File: src/rtl/pwm_pkg.sv
// Shared types and helpers for the multi-channel PWM block: counting mode,
// counter direction, default sizes and the packed duty-bus slice offset.
package pwm_pkg;

  localparam int DEF_WIDTH    = 16;
  localparam int DEF_CHANNELS = 4;

  typedef enum logic {
    PWM_EDGE   = 1'b0,
    PWM_CENTER = 1'b1
  } pwm_mode_e;

  typedef enum logic {
    DIR_UP   = 1'b0,
    DIR_DOWN = 1'b1
  } pwm_dir_e;

  // Channel ch occupies bits [ch*width +: width] of a packed duty bus.
  function automatic int unsigned duty_lsb(input int unsigned ch, input int unsigned width);
    return ch * width;
  endfunction

endpackage

File: src/rtl/pwm_timebase.sv
// Shared period counter: edge/center counting, boundary detect, period_start.
// cnt and boundary are combinational from state; period_start lags cnt==0 by one cycle.
module pwm_timebase
  import pwm_pkg::*;
#(
  parameter int WIDTH = DEF_WIDTH
) (
  input  logic             clk,
  input  logic             rst_n,
  input  logic             enable,
  input  logic [WIDTH-1:0] period,
  input  pwm_mode_e        mode,
  output logic [WIDTH-1:0] cnt,
  output logic             boundary,
  output logic             period_start
);

  localparam logic [WIDTH-1:0] ONE = WIDTH'(1);

  logic [WIDTH-1:0] cnt_q, cnt_d;
  pwm_dir_e         dir_q, dir_d;
  logic             period_start_q, period_start_d;

  // P==1 in center mode never turns down, so its last cycle is cnt==1 going up.
  always_comb begin
    boundary = 1'b0;
    if (period == '0) begin
      boundary = 1'b1;
    end else if (mode == PWM_EDGE) begin
      boundary = (cnt_q == period);
    end else begin
      boundary = (cnt_q == ONE) && ((dir_q == DIR_DOWN) || (period == ONE));
    end
  end

  always_comb begin
    cnt_d          = cnt_q;
    dir_d          = dir_q;
    period_start_d = enable && (cnt_q == '0);
    if (!enable || boundary) begin
      cnt_d = '0;
      dir_d = DIR_UP;
    end else if (mode == PWM_EDGE) begin
      cnt_d = cnt_q + ONE;
      dir_d = DIR_UP;
    end else if (dir_q == DIR_UP) begin
      if (cnt_q == period) begin
        cnt_d = cnt_q - ONE;
        dir_d = DIR_DOWN;
      end else begin
        cnt_d = cnt_q + ONE;
      end
    end else begin
      cnt_d = cnt_q - ONE;
    end
  end

  always_ff @(posedge clk) begin
    if (!rst_n) begin
      cnt_q          <= '0;
      dir_q          <= DIR_UP;
      period_start_q <= 1'b0;
    end else begin
      cnt_q          <= cnt_d;
      dir_q          <= dir_d;
      period_start_q <= period_start_d;
    end
  end

  assign cnt          = cnt_q;
  assign period_start = period_start_q;

endmodule

File: src/rtl/pwm_multi.sv
// Multi-channel PWM with shadowed period/duty/mode applied at period boundaries; pwm_out lags cnt by one cycle.
// Updates use valid/ready: one request may be pending, upd_ready drops until it is applied (upd_done).
module pwm_multi
  import pwm_pkg::*;
#(
  parameter int                  WIDTH    = DEF_WIDTH,
  parameter int                  CHANNELS = DEF_CHANNELS,
  parameter logic [CHANNELS-1:0] INV_MASK = {CHANNELS{1'b0}}
) (
  input  logic                      clk,
  input  logic                      rst_n,
  input  logic                      enable,
  input  logic                      upd_valid,
  output logic                      upd_ready,
  input  logic [WIDTH-1:0]          upd_period,
  input  logic [CHANNELS*WIDTH-1:0] upd_duty,
  input  logic                      upd_center,
  output logic                      upd_done,
  output logic                      period_start,
  output logic [WIDTH-1:0]          cnt_out,
  output logic [CHANNELS-1:0]       pwm_out
);

  logic                      pend_q, pend_d;
  logic [WIDTH-1:0]          pend_period_q, pend_period_d;
  logic [CHANNELS*WIDTH-1:0] pend_duty_q, pend_duty_d;
  pwm_mode_e                 pend_mode_q, pend_mode_d;

  logic [WIDTH-1:0]          period_q, period_d;
  logic [CHANNELS*WIDTH-1:0] duty_q, duty_d;
  pwm_mode_e                 mode_q, mode_d;

  logic [CHANNELS-1:0]       pwm_q, pwm_d;
  logic [CHANNELS-1:0]       raw;
  logic [WIDTH-1:0]          cnt;
  logic                      boundary;
  logic                      accept;
  logic                      apply;

  // A stopped counter has no boundary to wait for, so pending values go live at once.
  assign accept = upd_valid && !pend_q;
  assign apply  = pend_q && (boundary || !enable);

  always_comb begin
    pend_d        = pend_q;
    pend_period_d = pend_period_q;
    pend_duty_d   = pend_duty_q;
    pend_mode_d   = pend_mode_q;
    period_d      = period_q;
    duty_d        = duty_q;
    mode_d        = mode_q;
    if (apply) begin
      period_d = pend_period_q;
      duty_d   = pend_duty_q;
      mode_d   = pend_mode_q;
      pend_d   = 1'b0;
    end
    if (accept) begin
      pend_d        = 1'b1;
      pend_period_d = upd_period;
      pend_duty_d   = upd_duty;
      pend_mode_d   = upd_center ? PWM_CENTER : PWM_EDGE;
    end
  end

  pwm_timebase #(
    .WIDTH(WIDTH)
  ) u_timebase (
    .clk          (clk),
    .rst_n        (rst_n),
    .enable       (enable),
    .period       (period_q),
    .mode         (mode_q),
    .cnt          (cnt),
    .boundary     (boundary),
    .period_start (period_start)
  );

  for (genvar i = 0; i < CHANNELS; i++) begin : g_ch
    assign raw[i] = (cnt < duty_q[duty_lsb(i, WIDTH) +: WIDTH]);
  end

  always_comb begin
    pwm_d = INV_MASK;
    if (enable) begin
      pwm_d = raw ^ INV_MASK;
    end
  end

  always_ff @(posedge clk) begin
    if (!rst_n) begin
      pend_q        <= 1'b0;
      pend_period_q <= '0;
      pend_duty_q   <= '0;
      pend_mode_q   <= PWM_EDGE;
      period_q      <= '0;
      duty_q        <= '0;
      mode_q        <= PWM_EDGE;
      pwm_q         <= INV_MASK;
    end else begin
      pend_q        <= pend_d;
      pend_period_q <= pend_period_d;
      pend_duty_q   <= pend_duty_d;
      pend_mode_q   <= pend_mode_d;
      period_q      <= period_d;
      duty_q        <= duty_d;
      mode_q        <= mode_d;
      pwm_q         <= pwm_d;
    end
  end

  assign upd_ready = !pend_q;
  assign upd_done  = apply;
  assign cnt_out   = cnt;
  assign pwm_out   = pwm_q;

endmodule

File: config.mk
export PLATFORM = ihp-sg13g2
export DESIGN_NAME = pwm_multi
export DESIGN_NICKNAME = d
export VERILOG_FILES = /design/src/rtl/pwm_pkg.sv /design/src/rtl/pwm_timebase.sv /design/src/rtl/pwm_multi.sv
export SDC_FILE = /design/constraint.sdc
export NUM_CORES = 1
export LEC_CHECK = 0
export ABC_AREA = 1
export BUFFER_PORTS_ARGS = -buffer_cell sg13g2_buf_2
export CAP_MARGIN = 20
export CORE_MARGIN = 17
export CORE_UTILIZATION = 40
export DETAILED_ROUTE_END_ITERATION = 10
export GPL_TIMING_DRIVEN = 0
export MAX_ROUTING_LAYER = Metal4
export SYNTH_ARGS = -nofsm -noshare
export SYNTH_HDL_FRONTEND = slang
export SYNTH_HIERARCHICAL = 1
export SYNTH_SLANG_ARGS = --single-unit
export TNS_END_PERCENT = 10
File: constraint.sdc
create_clock -name clk -period 3.3 [get_ports clk]
set_clock_uncertainty 0.05 [all_clocks]
set_input_delay 0.99 -clock clk [delete_from_list [all_inputs] [get_ports clk]]
set_output_delay 0.99 -clock clk [all_outputs]
set_load 0.01 [all_outputs]
Word level (Yosys, flattened, before mapping)
Cells that the tools add are included.
Word-level totals
  input port bits: 85
  word-level logic and storage cells: 46
  output and inout port bits: 23
  register bits: 185
Operators by class
  mux-type cells: 10
  reductions and logical operators: 14
  $add $sub $neg: 2
  $lt $le $gt $ge: 4
  bitwise operators: 2
  equal/unequal tests: 3
Operators with widths (count)
  less-than comparator 16 bit: 4
  two-way mux 16 bit: 3
  equality test 16 x 1 -> 1 bit, second input constant: 2
  logical NOT 16 bit: 2
  adder 16 x 1 -> 16 bit, second input constant: 1
  equality test 16 bit: 1
  subtractor 16 x 1 -> 16 bit, second input constant: 1
  two-way mux 1 bit: 7
  logical AND 1 bit: 4
  OR reduction 3 bit: 1
  logical NOT 1 bit: 2
  logical OR 1 bit: 2
  inverter 1 bit: 2
  AND reduction 2 bit: 1
  nonzero test 2 bit: 1
  OR reduction 2 bit: 1

Longest topological paths before layout
Gate-level depths: netlist of run 1.
  word-level depth: 9
  mapped depth: 15
  depth with buffers taken out: 15

By module
Netlist of run 1, hierarchy kept.
By module, submodules not included
  pwm_multi: times used 1, area each 14490.4 sq um, seq. area each 8181.1 sq um, cells each 913
  pwm_timebase: times used 1, area each 2540.1 sq um, seq. area each 881.8 sq um, cells each 199

Worst setup path after synthesis of run 1
Ideal clock, no wire load.
  kind: input to output
  start: input port enable
  end: output port upd_done
  stages: 3
  path buffers: 2
  required time: 2260 ps
  path slack: 922 ps
  data arrival time: 1338 ps
  path through: a21oi_1 > buf_4 > buf_1
Between the ends
  word-level cells in the longest chain between the ends: 3
RTL lines
  from (decl): RTL line pwm_multi.sv:12  | input logic enable,
  logical NOT 1 bit: RTL line pwm_multi.sv:42  | assign apply = pend_q && (boundary || !enable);
  logical OR 1 bit: RTL line pwm_multi.sv:42
  logical AND 1 bit: RTL line pwm_multi.sv:42
  to (decl): RTL line pwm_multi.sv:18  | output logic upd_done,
Every way passes these cells.

Worst setup path in the final report of run 1
  start: register u_timebase.cnt_q[1], in the netlist u_timebase/cnt[1]
  end: output port upd_done
Between the ends
  word-level cells in the longest chain between the ends: 6
  elaborated cells on any way between the ends: 7
  those cells by class: eq/ne (2); mux (2); reduce/logical (3)
RTL lines
  from (decl): RTL line pwm_timebase.sv:20  | logic [WIDTH-1:0] cnt_q, cnt_d;
  from (signal assigned): RTL line pwm_timebase.sv:64  | cnt_q <= cnt_d;
  equality test 16 x 1 -> 1 bit: RTL line pwm_timebase.sv:32  | boundary = (cnt_q == ONE) && ((dir_q == DIR_DOWN) || (period == ONE));
  logical AND 1 bit: RTL line pwm_timebase.sv:32
  two-way mux 1 bit (*): RTL line pwm_timebase.sv:29  | end else if (mode == PWM_EDGE) begin
  two-way mux 1 bit (*): RTL line pwm_timebase.sv:27  | if (period == '0) begin
  named net boundary: RTL line pwm_multi.sv:36  | logic boundary;
  logical OR 1 bit (*): RTL line pwm_multi.sv:42
  logical AND 1 bit (*): RTL line pwm_multi.sv:42
The timed path passes the listed nets; every way through them passes the cells marked *.

==> flow_summary.yaml, run 1 <==
status:
  status: "complete, but fails checks"
  failed_checks: "max-fanout violations"
cts:
  root_buffer: "buf_8"
  clk_path_buf_depth: 3
  path_clk_slew_ps: 30
  cts_tree: "built"
  cts_sinks: 185
  numCtsBuffers: 49
  clk_latency_ps: 370
  hold_buffers: 0
  h-tree-depth: 5
grt:
  grt_start_max_net_pins: 17
  grt_first_pass_wirelength_um: 58700
  track_usage_pct: 12.2
  antenna_found_initial: 0
  first_global_vias: 8697
  use_metal3_pct: 14.0
  grt_overflow: 0
  metal2_usage_pct: 22.1
  grt.busiest_layer: "Metal2"
  grtUsagemetal4_pct: 0.181
die:
  coreArea_um2: 42000
  pin_count: 108
  nWellTaps: 0
  die_w_um: 240
  dieArea_um2: 57800
  initial_utilization_pct: 40.5
  core.rowCount: 54
  die_h_um: 240
synth:
  synth_warnings: 4
  synth_ff_type: "dfrbpq_1"
  synth_top_area_share_pct: 53.2
  syn_area_per_cell_um2: 15.3
  synth-seq-area-share_pct: 53.2
  synth_cell_types: 37
  netlist_instances: 1112
  yosys.area_share.simple_pct: 11.4
  muxShareOfSynthArea_pct: 0
  syn-cell-area_um2: 17000
  synth_comb_area_leader: "compound AO/OA/AOI/OAI gates"
  synth-xor-area-share_pct: 1.96
  synth_area_leaders: "dfrbpq_1, o21ai_1, a21oi_1"
  yosysTopAreaCell: "dfrbpq_1"
  synth-seq-cells: 185
  synth-compound-area-share_pct: 22.2
finish:
  fin_nets: 1610
  antenna_cells: 0
  stdcell_area_um2: 21400
  syn_to_final_growth_pct: 25.8
  drive_above_1_share_pct: 17.7
  instances_no_fill: 1530
detailed_routing:
  drc: 0
  vias_per_cell: 5.43
  drtAntennaViolNets: 0
  drt_first_iter_violations: 447
  totalWireLength_um: 38400
  drt-pass1-iter-count: 4
  vias: 8311
  wl_per_cell_um: 25.1
timing:
  rsz0062_at_grt: "no"
  setup_slack_ps: 198
  slew_headroom_pct: 83.9
  worst_slew_pin_slew_ps: 405
  setup_violations: 0
  max_freq_ghz: 0.322
  min_period_ps: 3100
  drv_fanout: 1
  hold_violations: 0
  period_share_pct: 94.0
  setup_tns_ps: 0
  slew_violations: 0
placement:
  pre_cts_slack_ps: 377
  post_dp_cell_area_um2: 19900
  portBuffers: 107
  hpwlAfterDp_um: 30000
  placedCellCount: 1474
  place_congestion: 0.614
pwr:
  power.density_nw_per_um2: 308
  ir_drop_mv: 5.07
  leakagePower_nw: 1400
worst_setup_path:
  crit_arrival_ps: 2060
  setup.worst_path.end_class: "output pin"
  path_class: "register to output pin"
  crit_fanout: 8
  cp-start-kind: "register"
  critical_path_required_ps: 2260
flow_run:
  drv_cap: 0
min_path:
  hold_class: "register to register"
## area by class of cell
type                            instances  area, um^2
Buffer                                 62         653
Clock buffer                           49        1500
Clock inverter                          7        38.1
Fill cell                            2487       20600
Inverter                              210        1230
Multi-Input combinational cell        653        6070
Sequential cell                       185        9060
Tie cell                              185        1340
Timing Repair Buffer                  179        1520
## worst max-delay path, cell delays in order (launching register included)
cell,delay (ps)
dfrbpq_1,440
xor2_1,150
nor2_1,80
nand2_1,60
nor2_1,60
nand2_1,80
or2_1,120
nand2_1,60
inv_1,40
a21oi_1,80
buf_4,110
buf_2,140
buf_1,150
buf_2,120
## flip-flops by register name, summed over array words and instances (netlist names)
| name | cells |
|---|---|
| u_timebase/dir_q | 1 |
| u_timebase/cnt | 16 |
| pend_period_q | 16 |
| pwm_out | 4 |
| duty_q | 64 |
| u_timebase/period_start | 1 |
| period_q | 16 |
| mode_q | 1 |
| pend_mode_q | 1 |
| pend_q | 1 |
| pend_duty_q | 64 |
## repair_timing
item / in CTS / in global routing
setup buffers: 0 / 0
gates resized for setup: 3 / 8
endpoints found under the setup margin: 1 / 1
## power breakdown
group | total, mW | switching [mW] | internal, mW
combinational | 0.916 | 0.558 | 0.358
sequential | 3.51 | 0.120 | 3.39
clock | 2.16 | 0.719 | 1.44
## cell usage in the layout (no fill, tap or decap), types with 6 or more instances in the layout
cell | synthesis | routed
nand3_1 | 15 | 15
buf_4 | 7 | 9
nor2b_1 | 6 | 6
inv_1 | 196 | 203
nor3_1 | 7 | 7
dfrbpq_1 | 185 | 184
a21oi_1 | 177 | 177
nor2_1 | 59 | 59
inv_2 | 7 | 7
buf_1 | 19 | 83
nor2_2 | 8 | 8
a22oi_1 | 33 | 33
buf_8 | 6 | 39
xor2_1 | 17 | 17
buf_16 | 0 | 16
buf_2 | 30 | 143
nand2_1 | 73 | 73
o21ai_1 | 187 | 187
tiehi | 2 | 185
xnor2_1 | 6 | 6
nand2_2 | 28 | 28
## cell families after synthesis
kind of cell,count (synthesis)
and+or+nand+nor,224
DFF,185
buffers and inverters,272
other,2
xor gates and xnor gates,23
AOI/OAI and AO/OA,406
## Yosys cell counts (2+ instances only)
cell type and number:
nand2_2 28, a21o_1 2, dfrbpq_1 185, a22oi_1 33
inv_2 7, xnor2_1 6, a221oi_1 2, o21ai_1 187
nor2_2 8, nand3_1 15, inv_1 196, a21oi_2 5
nor2b_1 6, xor2_1 17, buf_2 30, tiehi 2
nand3b_1 3, buf_4 7, nor2_1 59, nand2_1 73
nand2b_2 2, inv_4 4, and2_1 3, nor4_1 5
nor3_2 4, nor3_1 7, a21oi_1 177, nand2b_1 2
inv_8 2, buf_8 6, buf_1 19, nand4_1 5
## stage by stage
| stage | total power, mW | util, % | hold WS [ps] |
|---|---|---|---|
| finish | 6.59 | 51.0 | 232 |
| global route | 6.85 | 51.0 | 249 |
| CTS | 6.61 | 50.9 | 232 |
| detailed placement | 4.44 | 47.2 | 223 |
| global placement | 4.37 | 46.0 | 226 |
| floorplan | 4.13 | - | 217 |
## worst paths after layout
path | from | endpoint | slack (ps) | cells past startpoint
hold reg to reg | pend_duty_q[1]$_SDFFE_PN0P_ | duty_q[1]$_SDFFE_PN0P_ | 230 | 2
setup reg to reg | u_timebase/cnt[1]$_SDFF_PP0_ | duty_q[61]$_SDFFE_PN0P_ | 840 | 18
hold / removal | pend_duty_q[1]$_SDFFE_PN0P_ | duty_q[1]$_SDFFE_PN0P_ | 230 | 2
setup / recovery | u_timebase/cnt[1]$_SDFF_PP0_ | upd_done | 200 | 13
## metal layers
layer	wire, um	up-vias
Metal4	1170	0
Metal5	0	-
Metal2	20400	3709
Metal3	16800	161
Metal1	-	4441
Note: power is estimated with default switching activity, not from simulation.
==> inputs of run 2 (changes only) <==
Settings changed: CORE_UTILIZATION 40 to 51, CTS_BUF_LIST set to sg13g2_buf_4 sg13g2_buf_8, PLACE_DENSITY set to 0.73.
==> flow_summary.yaml, run 2 (synthesis results as in run 1) <==
cts:
  h-tree-depth: 5
  post-cts-setup-buffer-count: 0
  path_clk_slew_ps: 30
  root_buffer: "buf_8"
  clk_latency_ps: 310
  clk_path_buf_depth: 3
  cts_tree: "built"
  numCtsBuffers: 49
  cts_sinks: 185
finish:
  multi_input_area_um2: 6070
  final_common_cell: "inv_1"
  regArea_um2: 9060
  fin_nets: 1610
  antenna_cells: 0
  top_regs: "duty_q (64), pend_duty_q (64)"
  syn_to_final_growth_pct: 23.6
  num-fill-cells: 1705
  layout_common_cells: "inv_1, o21ai_1, dfrbpq_1, tiehi, a21oi_1"
  drive_above_1_share_pct: 17.4
min_path:
  hold_class: "register to register"
  worstHoldPathCells: 2
timing:
  worst_slew_pin_slew_ps: 473
  period_share_pct: 93.5
  slew_violations: 0
  setup_tns_ps: 0
  slew_headroom_pct: 81.1
  hold_violations: 0
  rsz0062_at_grt: "no"
  max_freq_ghz: 0.324
  min_period_ps: 3080
  drv_fanout: 1
  setup_violations: 0
die:
  pin_count: 108
  die_h_um: 217
  initial_utilization_pct: 52.6
  nWellTaps: 0
  die_w_um: 217
  dieArea_um2: 47000
  coreArea_um2: 32400
  core.rowCount: 47
grt:
  antenna_found_initial: 0
  grt_start_max_net_pins: 17
  track_usage_pct: 14.4
  grt_overflow: 0
  grt_first_pass_wirelength_um: 56600
  first_global_vias: 8453
pwr:
  finalPower_mw: 6.16
  leakagePower_nw: 816
  ir_drop_mv: 5.55
  power.density_nw_per_um2: 293
detailed_routing:
  metal2_length_um: 19500
  vias_per_cell: 5.42
  drc: 0
  route.metal3.wl_um: 16300
  totalWireLength_um: 36900
  wl_per_cell_um: 24.1
  drt_first_iter_violations: 424
  wl_metal4_um: 1090
  drtAntennaViolNets: 0
  vias: 8296
  drt-pass1-iter-count: 5
placement:
  place_congestion: 0.666
  hpwlAfterDp_um: 29200
  portBuffers: 107
worst_setup_path:
  crit_arrival_ps: 2040
  path_class: "register to output pin"
  setup.worst_path.end_class: "output pin"
  reg2regPathDepth: 19
  critical_path_required_ps: 2260
  crit_fanout: 8
  cp-start-kind: "register"
flow_run:
  drv_cap: 0
status:
  status: "complete, but fails checks"
  failed_checks: "max-fanout violations"
-- run 2: repair_timing --
item,4_1_cts,5_1_grt
gates resized for setup,0,4
hold buffers,0,0
endpoints found under the setup margin,0,1
-- run 2: layout make-up --
type | count | share of cell area [%]
clock buffer | 49 | 5.49
inverter | 210 | 5.85
buffer | 62 | 3.10
clock inverter | 7 | 0.181
sequential | 185 | 43.0
multi-input combinational | 653 | 28.8
timing repair buffer | 179 | 7.13
tie | 185 | 6.38
-- run 2: critical path, stage by stage, from the launching register on --
cell and delay [ps]:
dfrbpq_1 250, buf_1 300, xor2_1 130, nor2_1 70, nand2_1 60, nor2_1 60
nand2_1 70, or2_1 110, nand2_1 70, inv_1 40, a21oi_1 80, buf_4 110
buf_2 140, buf_1 140, buf_2 110
-- run 2: worst paths after layout --
kind / slack (ps) / to / from
setup / recovery: 220 / upd_done / u_timebase/cnt[4]$_SDFF_PP0_
hold / removal: 240 / duty_q[17]$_SDFFE_PN0P_ / pend_duty_q[17]$_SDFFE_PN0P_
setup reg to reg: 760 / duty_q[62]$_SDFFE_PN0P_ / u_timebase/cnt[4]$_SDFF_PP0_
hold reg to reg: 240 / duty_q[17]$_SDFFE_PN0P_ / pend_duty_q[17]$_SDFFE_PN0P_
-- run 2: power by group --
group          total [mW]  switching, mW  internal (mW)
clock                1.74          0.649           1.09
sequential           3.51          0.119           3.39
combinational       0.908          0.550          0.357
total                6.16           1.32           4.84
-- run 2: routing by layer --
layer / GRT usage, % / vias up / part of all wire, %
Metal4: 0.0466 / 0 / 2.9
Metal5: - / - / 0
Metal3: 16.6 / 183 / 44
Metal1: - / 4442 / -
Metal2: 26.0 / 3671 / 53
-- run 2: through the flow --
| step | hold slack [ps] | instance area [um^2] | setup slack (ps) | std cells | util, % |
|---|---|---|---|---|---|
| finish | 236 | 21100 | 215 | 1530 | 65.0 |
| global route | 248 | 21100 | 16.9 | 1530 | 65.0 |
| CTS | 238 | 21000 | 47.7 | 1530 | 64.9 |
| detailed placement | 227 | 19900 | 394 | 1474 | 61.3 |
| global placement | 227 | 19300 | 593 | 1402 | 59.7 |
| floorplan | 217 | 18400 | 922 | 1295 | - |
==> inputs of run 3 (changes only) <==
Settings changed: PLACE_DENSITY 0.73 to 0.77.
==> flow_summary.yaml, run 3 (synthesis results as in run 1) <==
grt:
  grt_first_pass_wirelength_um: 58000
  grt_start_max_net_pins: 17
  antenna_found_initial: 0
  first_global_vias: 8606
  grt_overflow: 0
  track_usage_pct: 14.8
worst_setup_path:
  crit_fanout: 8
  r2r_setup_slack_ps: 740
  r2r_end: "duty_q[61]$_SDFFE_PN0P_"
  reg2regPathDepth: 19
  setup.worst_path.end_class: "output pin"
  r2r-start: "u_timebase/cnt[4]$_SDFF_PP0_"
  crit_arrival_ps: 2050
  cp-start-kind: "register"
  setup.worst_path.start: "u_timebase/cnt[4]$_SDFF_PP0_"
  path_class: "register to output pin"
  critical_path_required_ps: 2260
timing:
  hold_violations: 0
  max_freq_ghz: 0.324
  drv_fanout: 1
  setup_tns_ps: 0
  slew_headroom_pct: 81.8
  rsz0062_at_grt: "no"
  slew_violations: 0
  setup_violations: 0
  min_period_ps: 3090
  setup_slack_ps: 212
  hold_ws_ps: 237
  worst_slew_pin_slew_ps: 456
  period_share_pct: 93.6
finish:
  layout_common_cells: "inv_1, o21ai_1, dfrbpq_1, tiehi, a21oi_1"
  drive_above_1_share_pct: 17.3
  stdcell_area_um2: 21100
  antenna_cells: 0
  num-fill-cells: 1661
  top_regs: "duty_q (64), pend_duty_q (64)"
  syn_to_final_growth_pct: 23.6
  final_common_cell: "inv_1"
  instances_no_fill: 1530
  fin_nets: 1610
  final_util_pct: 65.0
min_path:
  min-delay-start: "pend_duty_q[17]$_SDFFE_PN0P_"
  hold_class: "register to register"
  min_to: "duty_q[17]$_SDFFE_PN0P_"
  worstHoldPathCells: 2
cts:
  numCtsBuffers: 49
  cts_tree: "built"
  h-tree-depth: 5
  root_buffer: "buf_8"
  path_clk_slew_ps: 30
  cts_sinks: 185
  clk_path_buf_depth: 3
  post-cts-setup-buffer-count: 0
  clk_latency_ps: 320
detailed_routing:
  drt-pass1-iter-count: 5
  drt_first_iter_violations: 483
  metal2_length_um: 19000
  vias_per_cell: 5.50
  wl_metal4_um: 2000
  vias: 8416
  route.metal3.wl_um: 16300
  drtAntennaViolNets: 0
  totalWireLength_um: 37300
  drc: 0
  wl_per_cell_um: 24.4
placement:
  pre_cts_slack_ps: 427
  placedCellCount: 1474
  post_dp_cell_area_um2: 19900
  hpwlAfterDp_um: 29100
  place_congestion: 0.656
  portBuffers: 107
die:
  die_w_um: 217
  dieArea_um2: 47000
  nWellTaps: 0
  coreArea_um2: 32400
  die_h_um: 217
  initial_utilization_pct: 52.6
  core.rowCount: 47
  pin_count: 108
pwr:
  leakagePower_nw: 827
  finalPower_mw: 6.17
  power.density_nw_per_um2: 293
  ir_drop_mv: 5.60
status:
  failed_checks: "max-fanout violations"
  status: "complete, but fails checks"
flow_run:
  drv_cap: 0
[run 3: cell types whose count changed in the layout (fill, tap and decap cells not counted)]
cell   change
buf_1      +1
buf_2      -1
[run 3: worst max-delay path by stage]
| stage | end | slack (ps) | cells after the start |
|---|---|---|---|
| after floorplan | upd_done | 920 | 3 |
| after global placement | upd_done | 600 | 12 |
| after detailed placement | upd_done | 430 | 14 |
| after CTS | upd_done | 60 | 14 |
| after global routing | upd_done | 30 | 14 |
| final | upd_done | 210 | 14 |
[run 3: repair_timing]
action                                 4_1_cts  5_1_grt
gates resized for setup                      0        3
endpoints found under the hold margin        0        0
setup endpoints to repair                    0        1
hold buffers                                 0        0
[run 3: worst max-delay path: stages (launching register included)]
cell      delay, ps
dfrbpq_1        240
buf_1           290
xor2_1          130
nor2_1           80
nand2_1          60
nor2_1           60
nand2_1          70
or2_1           110
nand2_1          60
inv_1            40
a21oi_1          80
buf_4           120
buf_2           140
buf_1           130
buf_2           110
[run 3: area by class of cell]
cell class	instances	area [um^2]	area share, %
Buffer	62	653	3.10
Tie cell	185	1340	6.38
Clock inverter	7	38.1	0.181
Clock buffer	49	1160	5.49
Timing Repair Buffer	179	1500	7.12
Inverter	210	1230	5.85
Multi-Input combinational cell	653	6070	28.8
Sequential cell	185	9060	43.0
[run 3: routing by layer]
layer	track usage, %	vias up	part of all wire [%]
Metal1	-	4434	-
Metal2	26.6	3685	51
Metal4	0.382	0	5.4
Metal5	-	-	0
Metal3	16.8	297	44
[run 3: power breakdown]
| group | internal, mW | total (mW) | switching (mW) |
|---|---|---|---|
| sequential | 3.39 | 3.51 | 0.118 |
| clock | 1.09 | 1.75 | 0.653 |
| combinational | 0.357 | 0.913 | 0.556 |
| total | 4.84 | 6.17 | 1.33 |
